<file path="src/rtl/tdm_demux.sv">
// Serial TDM demultiplexer: splits a round-robin 4-channel bit stream into
// four parallel WIDTH-bit words, aligned by a frame-sync marker.
module tdm_demux #(
  parameter int unsigned WIDTH = 8
) (
  input  logic               i_clk,
  input  logic               i_rst,
  input  logic               i_din,
  input  logic               i_din_valid,
  input  logic               i_frame_sync,
  output logic [1:0]         o_sel,
  output logic               o_locked,
  output logic [4*WIDTH-1:0] o_out_data,
  output logic               o_out_valid,
  output logic               o_sync_err
);

  localparam int unsigned IDX_W = (WIDTH > 2) ? $clog2(WIDTH) : 1;
  localparam int unsigned LAST_IDX = WIDTH - 1;

  typedef enum logic {
    HUNT = 1'b0,
    RUN  = 1'b1
  } state_t;

  state_t               r_state;
  logic [1:0]           r_sel;
  logic [IDX_W-1:0]     r_idx;
  logic                 r_locked;
  logic [WIDTH-1:0]     r_sh0;
  logic [WIDTH-1:0]     r_sh1;
  logic [WIDTH-1:0]     r_sh2;
  logic [WIDTH-2:0]     r_sh3;
  logic [4*WIDTH-1:0]   r_out_data;
  logic                 r_out_valid;
  logic                 r_sync_err;

  logic                 w_frame_start;
  logic                 w_last_bit;
  logic [WIDTH-1:0]     w_ch3_word;

  // Words fill MSB-first by right shift, so after WIDTH accepted bits the
  // first (LSB) bit sits at position 0. Channel 3 keeps WIDTH-1 bits because
  // its final bit goes straight from i_din into out_data.
  assign w_frame_start = (r_sel == 2'd0) && (r_idx == '0);
  assign w_last_bit    = (r_sel == 2'd3) && (r_idx == IDX_W'(LAST_IDX));
  assign w_ch3_word    = {i_din, r_sh3};

  // Single-process HUNT/RUN controller with registered outputs.
  always_ff @(posedge i_clk or posedge i_rst) begin
    if (i_rst) begin
      r_state     <= HUNT;
      r_sel       <= 2'd0;
      r_idx       <= '0;
      r_locked    <= 1'b0;
      r_sh0       <= '0;
      r_sh1       <= '0;
      r_sh2       <= '0;
      r_sh3       <= '0;
      r_out_data  <= '0;
      r_out_valid <= 1'b0;
      r_sync_err  <= 1'b0;
    end else begin
      r_out_valid <= 1'b0;
      r_sync_err  <= 1'b0;
      if (i_din_valid) begin
        case (r_state)
          HUNT: begin
            if (i_frame_sync) begin
              r_sh0    <= {i_din, r_sh0[WIDTH-1:1]};
              r_sel    <= 2'd1;
              r_idx    <= '0;
              r_locked <= 1'b1;
              r_state  <= RUN;
            end
          end
          RUN: begin
            if (i_frame_sync && !w_frame_start) begin
              // Misplaced sync: drop the partial frame and realign on this bit.
              r_sync_err <= 1'b1;
              r_sh0      <= {i_din, r_sh0[WIDTH-1:1]};
              r_sel      <= 2'd1;
              r_idx      <= '0;
            end else begin
              case (r_sel)
                2'd0:    r_sh0 <= {i_din, r_sh0[WIDTH-1:1]};
                2'd1:    r_sh1 <= {i_din, r_sh1[WIDTH-1:1]};
                2'd2:    r_sh2 <= {i_din, r_sh2[WIDTH-1:1]};
                default: r_sh3 <= (WIDTH-1)'({i_din, r_sh3} >> 1);
              endcase
              if (w_last_bit) begin
                r_out_data  <= {w_ch3_word, r_sh2, r_sh1, r_sh0};
                r_out_valid <= 1'b1;
                r_sel       <= 2'd0;
                r_idx       <= '0;
              end else if (r_sel == 2'd3) begin
                r_sel <= 2'd0;
                r_idx <= r_idx + IDX_W'(1);
              end else begin
                r_sel <= r_sel + 2'd1;
              end
            end
          end
          default: r_state <= HUNT;
        endcase
      end
    end
  end

  assign o_sel       = r_sel;
  assign o_locked    = r_locked;
  assign o_out_data  = r_out_data;
  assign o_out_valid = r_out_valid;
  assign o_sync_err  = r_sync_err;

endmodule

</file>
<file path="config.mk">
export PLATFORM = ihp-sg13g2
export DESIGN_NAME = tdm_demux
export DESIGN_NICKNAME = d
export VERILOG_FILES = /design/src/rtl/tdm_demux.sv
export SDC_FILE = /design/constraint.sdc
export NUM_CORES = 1
export LEC_CHECK = 0
export BUFFER_PORTS_ARGS = -buffer_cell sg13g2_buf_2
export CORE_ASPECT_RATIO = 2
export CORE_MARGIN = 20
export CORE_UTILIZATION = 56
export CTS_CLUSTER_SIZE = 8
export DETAILED_ROUTE_END_ITERATION = 12
export HOLD_SLACK_MARGIN = 0.12
export PLACE_DENSITY = 0.89
export SYNTH_ARGS = -nofsm -noshare
export SYNTH_HDL_FRONTEND = slang
export SYNTH_SLANG_ARGS = --single-unit
</file>
<file path="constraint.sdc">
create_clock -name i_clk -period 2.4 [get_ports i_clk]
set_clock_uncertainty 0.1 [all_clocks]
set_input_delay 0.24 -clock i_clk [delete_from_list [all_inputs] [get_ports i_clk]]
set_output_delay 0.24 -clock i_clk [all_outputs]
set_load 0.02 [all_outputs]
</file>
==> results of run 1 <==
-- worst reg2reg max path, stage by stage, from the launching register on --
cell and delay [ps]:
dfrbpq_1 240, nand3b_1 240, nor4_2 400, buf_1 290
mux2_1 220
-- power groups by stage --
stage | logic [mW] | registers [mW] | clock network [mW]
after CTS | 0.178 | 1.96 | 0.837
final | 0.178 | 1.96 | 0.822
after floorplan | 0.136 | 1.94 | 0
after global placement | 0.164 | 1.97 | 0
after global routing | 0.194 | 1.97 | 0.884
after detailed placement | 0.171 | 1.97 | 0
-- path summary, 6_finish.rpt --
check,to,slack [ps],cells past startpoint
min in group asynchronous,o_out_data[11],200,3
min reg2reg,o_locked,180,2
min,r_idx[1],140,4
max in group asynchronous,r_sh2[2],1470,5
max reg2reg,o_out_data[10],780,4
max,o_out_data[10],660,6
-- sequential cells by signal, summed over array words and instances, names as in the netlist, 2 cells and up --
| signal | cells |
|---|---|
| o_sel | 2 |
| o_out_data | 32 |
| r_sh2 | 8 |
| r_idx | 3 |
| r_sh0 | 8 |
| r_sh1 | 8 |
| r_sh3 | 7 |
-- synthesized netlist by cell type --
cell | count | area (um^2)
o21ai_1 | 4 | 36.3
nor3_1 | 1 | 9.07
nand2_1 | 4 | 29.0
and3_1 | 1 | 12.7
nor2b_1 | 1 | 9.07
nor4_1 | 1 | 10.9
a21oi_1 | 4 | 36.3
nand4_1 | 1 | 10.9
nor3_2 | 1 | 16.3
or3_1 | 1 | 12.7
a22oi_1 | 1 | 10.8
mux2_1 | 63 | 1140
buf_2 | 1 | 9.07
nand2b_1 | 1 | 9.07
a221oi_1 | 1 | 14.5
buf_1 | 1 | 7.26
nand3_1 | 1 | 9.07
nand2_2 | 1 | 10.9
buf_4 | 1 | 14.5
or2_1 | 2 | 18.1
nor4_2 | 2 | 43.5
dfrbpq_1 | 72 | 3530
a21o_1 | 1 | 12.7
buf_8 | 4 | 94.3
inv_1 | 8 | 43.5
nor2_1 | 1 | 7.26
nand3b_1 | 1 | 12.7
or4_1 | 1 | 14.5
-- layout make-up --
cell class	count	area, um^2
Sequential cell	72	3530
Clock buffer	17	392
Timing Repair Buffer	64	575
Fill cell	373	2880
Multi-Input combinational cell	95	1490
Inverter	8	43.5
Clock inverter	8	43.5
-- timing repair --
| item | in CTS | in global routing |
|---|---|---|
| resized for setup | 0 | 0 |
| hold endpoints to repair | 7 | 0 |
| hold buffers | 4 | 0 |
| setup buffers | 0 | 0 |
-- per-stage QoR --
| stage | power (mW) | cells | worst slack (ps) | instance area (um^2) |
|---|---|---|---|---|
| 3_5_place_dp | 2.14 | 235 | 685 | 5570 |
| 3_3_place_gp | 2.13 | 235 | 770 | 5570 |
| 4_1_cts | 2.97 | 264 | 647 | 6070 |
| 5_1_grt | 3.05 | 264 | 557 | 6070 |
| 2_1_floorplan | 2.08 | 182 | 598 | 5190 |
| 6_report | 2.95 | 264 | 664 | 6070 |
-- kinds of logic after synthesis --
kind of cell	synth area share [%]
AOI/OAI and AO/OA	2.13
and+or+nand+nor	4.55
buffers and inverters	3.25
DFF	68.0
muxes	22.0
-- layer usage --
metal,track usage (%),part of all wire (%),up-vias
Metal5,0,0,-
Metal2,18.5,62,787
Metal3,8.10,38,15
Metal1,-,-,858
Metal4,0,0.85,0
==> run_results.csv, run 1 <==
group,metric,value,unit
power,peakVddDrop,2190,uV
final_layout,layout-drive-gt1-share,23.5,%
floorplan,die_w,108,um
power,p_leak,227,nW
power,combinationalPowerShare,6.0,%
sta,holdWs,137,ps
routing,post_drt_wl_per_cell,29.4,um
final_layout,diodes,0,
synthesis,ys_warn_count,1,
sta,fin_crit_sh,72.3,%
power,p_per_area,487,nW/um^2
floorplan,core,8950,um^2
sta,relSlewSlack,76.1,%
placement,hpwl,5670,um
worst_setup_path,path_delay_family,"buffers and inverters",
routing,drc,0,
run,cap_violations,0,
placement,portBuffers,41,
routing,ant_nets,0,
clock_tree,root_buffer,"buf_4",
synthesis,synth_cell_types,28,
synthesis,syn_area_per_cell,28.5,um^2
power,seq_power_share,66.2,%
worst_setup_path,cp_num_buf_inv,3,
floorplan,die-area,19000,um^2
clock_tree,path_clk_slew,30,ps
grt,grt_max_degree,17,
power,clockPowerShare,27.8,%
worst_setup_path,cp.arrival,1850,ps
final_layout,area.growth.synth_to_final,17.1,%
outcome,status,"finished, violations left",
routing,first_pass_iters,6,
routing,postRouteWirelength,7760,um
final_layout,fin_util,67.8,%
min_path,hold_path_class,"input port to register",
placement,gp_congestion,0.496,
clock_tree,max-clock-path-buffers,2,
worst_setup_path,r2r-start,"o_sel[1]",
worst_setup_path,crit_required,2510,ps
routing,wl_metal4,66,um
min_path,min-delay-start,"i_din_valid",
routing,wl_metal3,2910,um
routing,via_per_inst,6.29,
sta,max_freq,576,MHz
floorplan,nWellTaps,0,
floorplan,rows,35,
sta,fin_setup_tns,0,ps
sta,worst_pin_slew,599,ps
sta,finalHoldViolCount,0,
worst_setup_path,start_kind,"input port",
outcome,violations,"fanout limit",
sta,fin_crit,1740,ps
routing,drt-metal2-wl,4780,um
synthesis,syn_inst,182,
worst_setup_path,slowest_delay,400,ps
synthesis,syn_area,5190,um^2
floorplan,ios,42,
synthesis,synth_seq_area_share,68.0,%
synthesis,syn-num-nets,187,
floorplan,initial_core_util,57.9,%
synthesis,synth-seq-cells,72,
grt,grtUsageTotal,6.26,%
final_layout,layout_commonest_cell,"dfrbpq_1",
power,p_int,2.48,mW
final_layout,final_cell_mix,"dfrbpq_1, mux2_1, buf_2",
routing,first_iter_violations,89,
grt,grt_pass1_wl,12500,um
clock_tree,cts_buffers,17,
clock_tree,cts_tree,"done",
grt,antenna_found_initial,0,
worst_setup_path,critPathKind,"input port to register",
sta,grt_setup_unrepaired,"false",
power,switching_share,15.9,%
worst_setup_path,end_kind,"register",
clock_tree,htree_levels,4,
sta,fanout_violations,1,
worst_setup_path,slowest_stage,"nor4_2",
floorplan,die_h,176,um
worst_setup_path,cp_cell_sequence,"dlygate4sd3_1, buf_2, nand3b_1, nor4_2, buf_1, mux2_1",
sta,drv_slew,0,
grt,first_global_vias,1767,
worst_setup_path,crit_start,"i_frame_sync",
clock_tree,clock_latency,330,ps
final_layout,final_nets,263,
clock_tree,cts.sinks,72,
worst_setup_path,crit_fanout,8,
routing,via_count,1660,
sta,finalSetupViolCount,0,
grt,grt_overflow,0,
power,switchingPower,470,uW
(Power assumes the default switching activity.)
==> inputs of run 2 (changes only) <==
ABC_AREA = 1   (was default)
clock period = 1.61 ns   (was 2.4 ns; I/O delays follow)
==> run 2 against run 1 <==
Effect of this change: the run still ends with fanout limit unresolved; routed wire length up 21%; cell area rose by 8.8%; total power up 58%; global-route usage is 0.75 points higher; count of clock-buffer cells in the layout unchanged.
==> run_results.csv, run 2 <==
group,metric,value,unit
outcome,status,"finished, violations left",
outcome,violations,"fanout limit",
floorplan,initial_core_util,58.6,%
clock_tree,path_clk_slew,30,ps
clock_tree,cts.sinks,72,
worst_setup_path,slowest_delay,360,ps
sta,grt_setup_unrepaired,"false",
routing,postRouteWirelength,9380,um
routing,first_pass_iters,4,
synthesis,synth_ff_type,"dfrbpq_1",
sta,drv_slew,0,
sta,fin_crit,1440,ps
routing,drt-metal2-wl,5830,um
sta,worst_pin_slew,352,ps
sta,fin_setup_tns,0,ps
routing,wl_metal3,3160,um
routing,post_drt_wl_per_cell,23.3,um
worst_setup_path,cp_cell_sequence,"dlygate4sd3_1, buf_2, o21ai_1, inv_1, o21ai_1, buf_1, mux2_1",
clock_tree,root_buffer,"buf_4",
placement,gp_congestion,0.492,
routing,drc,0,
placement,hpwl,7160,um
sta,relSlewSlack,85.9,%
floorplan,rows,36,
worst_setup_path,crit_fanout,8,
synthesis,synth-simple-area-share,25.4,%
floorplan,die_w,111,um
routing,wl_metal4,363,um
final_layout,layout_commonest_cell,"nand2_1",
worst_setup_path,cp.arrival,1560,ps
synthesis,synth_cell_types,18,
synthesis,synth-seq-cells,72,
synthesis,yosys.area.top_type_share,63.1,%
clock_tree,cts_buffers,17,
floorplan,nWellTaps,0,
synthesis,synth_seq_area_share,63.1,%
synthesis,syn-num-nets,315,
synthesis,synth-compound-area-share,3.41,%
synthesis,synth_common_cells,"nand2_1, dfrbpq_1, nand4_1, inv_1, o21ai_1",
worst_setup_path,slowest_stage,"dlygate4sd3_1",
synthesis,synth_area_leaders,"dfrbpq_1, nand2_1, nand4_1, mux2_1, o21ai_1",
grt,first_global_vias,2327,
sta,fin_crit_sh,89.6,%
synthesis,syn_inst,310,
floorplan,die_h,181,um
routing,first_iter_violations,134,
grt,antenna_found_initial,0,
routing,via_per_inst,6.02,
clock_tree,htree_levels,4,
grt,grt_pass1_wl,15400,um
synthesis,synth_top_area_cell,"dfrbpq_1",
placement,portBuffers,41,
synthesis,synth_comb_area_leader,"simple AND/OR/NAND/NOR gates",
floorplan,die-area,20100,um^2
clock_tree,clock_latency,340,ps
grt,grt_overflow,0,
power,finalPower,4.67,mW
final_layout,diodes,0,
worst_setup_path,start_kind,"input port",
worst_setup_path,cp_num_buf_inv,4,
grt,grt_max_degree,17,
power,p_leak,229,nW
sta,max_freq,693,MHz
grt,grtUsageTotal,7.02,%
min_path,hold_path_class,"register to register",
sta,finalSetupViolCount,0,
clock_tree,cts_tree,"done",
final_layout,area.growth.synth_to_final,18.1,%
final_layout,final_nets,402,
floorplan,core,9540,um^2
worst_setup_path,critPathKind,"input port to register",
clock_tree,postCtsSetupBuffers,0,
worst_setup_path,path_delay_family,"buffers and inverters",
worst_setup_path,end_kind,"register",
sta,fanout_violations,1,
final_layout,layout-drive-gt1-share,16.6,%
synthesis,synthMuxAreaShare,2.60,%
run,cap_violations,0,
routing,ant_nets,0,
power,peakVddDrop,6000,uV
worst_setup_path,cp_common_cell,"o21ai_1",
worst_setup_path,crit_required,1730,ps
synthesis,syn_area_per_cell,18.0,um^2
routing,via_count,2428,
floorplan,ios,42,
synthesis,ys_warn_count,1,
power,p_per_area,708,nW/um^2
clock_tree,max-clock-path-buffers,2,
final_layout,n_fill_cell,428,
synthesis,yosysMostFrequentCell,"nand2_1",
sta,finalHoldViolCount,0,
synthesis,synth_xor_area_share,0.260,%
synthesis,syn_area,5590,um^2
final_layout,final_cell_mix,"nand2_1, dfrbpq_1, buf_2",
final_layout,largest_reg_flops,32,
run 2: cell type report:
cell class                      count  area (um^2)  area share [%]
Clock inverter                      8         43.5           0.659
Sequential cell                    72         3530            53.4
Timing Repair Buffer               88          766            11.6
Multi-Input combinational cell    199         1770            26.8
Inverter                           19          105            1.59
Clock buffer                       17          392            5.93
run 2: worst register-to-register path: stages, from the launching register on:
cell and delay (ps):
dfrbpq_1 220, inv_1 60, nor2_1 40, inv_1 80, nand2_1 200, buf_2 170, nand2_2 80, buf_1 170
nand2_1 90, o21ai_1 50
run 2: logic make-up (layout without fill, tap and decap cells):
group	count (synthesis)	after routing
AO/OA/AOI/OAI	21	21
XOR/XNOR	1	1
buffers and inverters	39	132
flip-flops	72	72
multiplexers	8	8
AND/OR/NAND/NOR	169	169
run 2: through the flow:
step / instances / util, % / hold slack, ps / worst slack, ps / instance area [um^2]
after floorplan: 310 / - / 159 / 512 / 5590
after global placement: 373 / 63.8 / 174 / 283 / 6090
after detailed placement: 373 / 63.8 / 174 / 216 / 6090
after CTS: 403 / 69.3 / 184 / 179 / 6600
after global routing: 403 / 69.3 / 207 / 99.5 / 6600
final: 403 / 69.3 / 184 / 168 / 6600
run 2: what timing repair did:
action	in CTS	in global routing
hold endpoints to repair	22	0
resized for setup	0	0
hold buffers	5	0
run 2: final timing paths:
kind / startpoint / endpoint / slack (ps) / depth (start not counted)
worst max register to register: r_state / r_sh3[2] / 240 / 9
max in group asynchronous: i_rst / o_out_data[1] / 550 / 5
worst min-delay path: o_out_data[0] / o_out_data[0] / 180 / 2
min in group asynchronous: i_rst / r_state / 350 / 3
worst max-delay path: i_frame_sync / r_sh0[0] / 170 / 7
worst min register to register: o_out_data[0] / o_out_data[0] / 180 / 2
run 2: routing by layer:
layer	global-route usage, %	vias to the layer above	part of all wire (%)
Metal5	0	-	0.26
Metal4	0	2	3.9
Metal3	8.23	76	34
Metal2	21.5	1068	62
Metal1	-	1282	-
run 2: power breakdown:
| group | switching, mW | total, mW | internal, mW |
|---|---|---|---|
| Clock | 0.463 | 1.23 | 0.763 |
| Combinational | 0.219 | 0.384 | 0.165 |
| Sequential | 0.173 | 3.06 | 2.89 |
| Total | 0.855 | 4.67 | 3.82 |
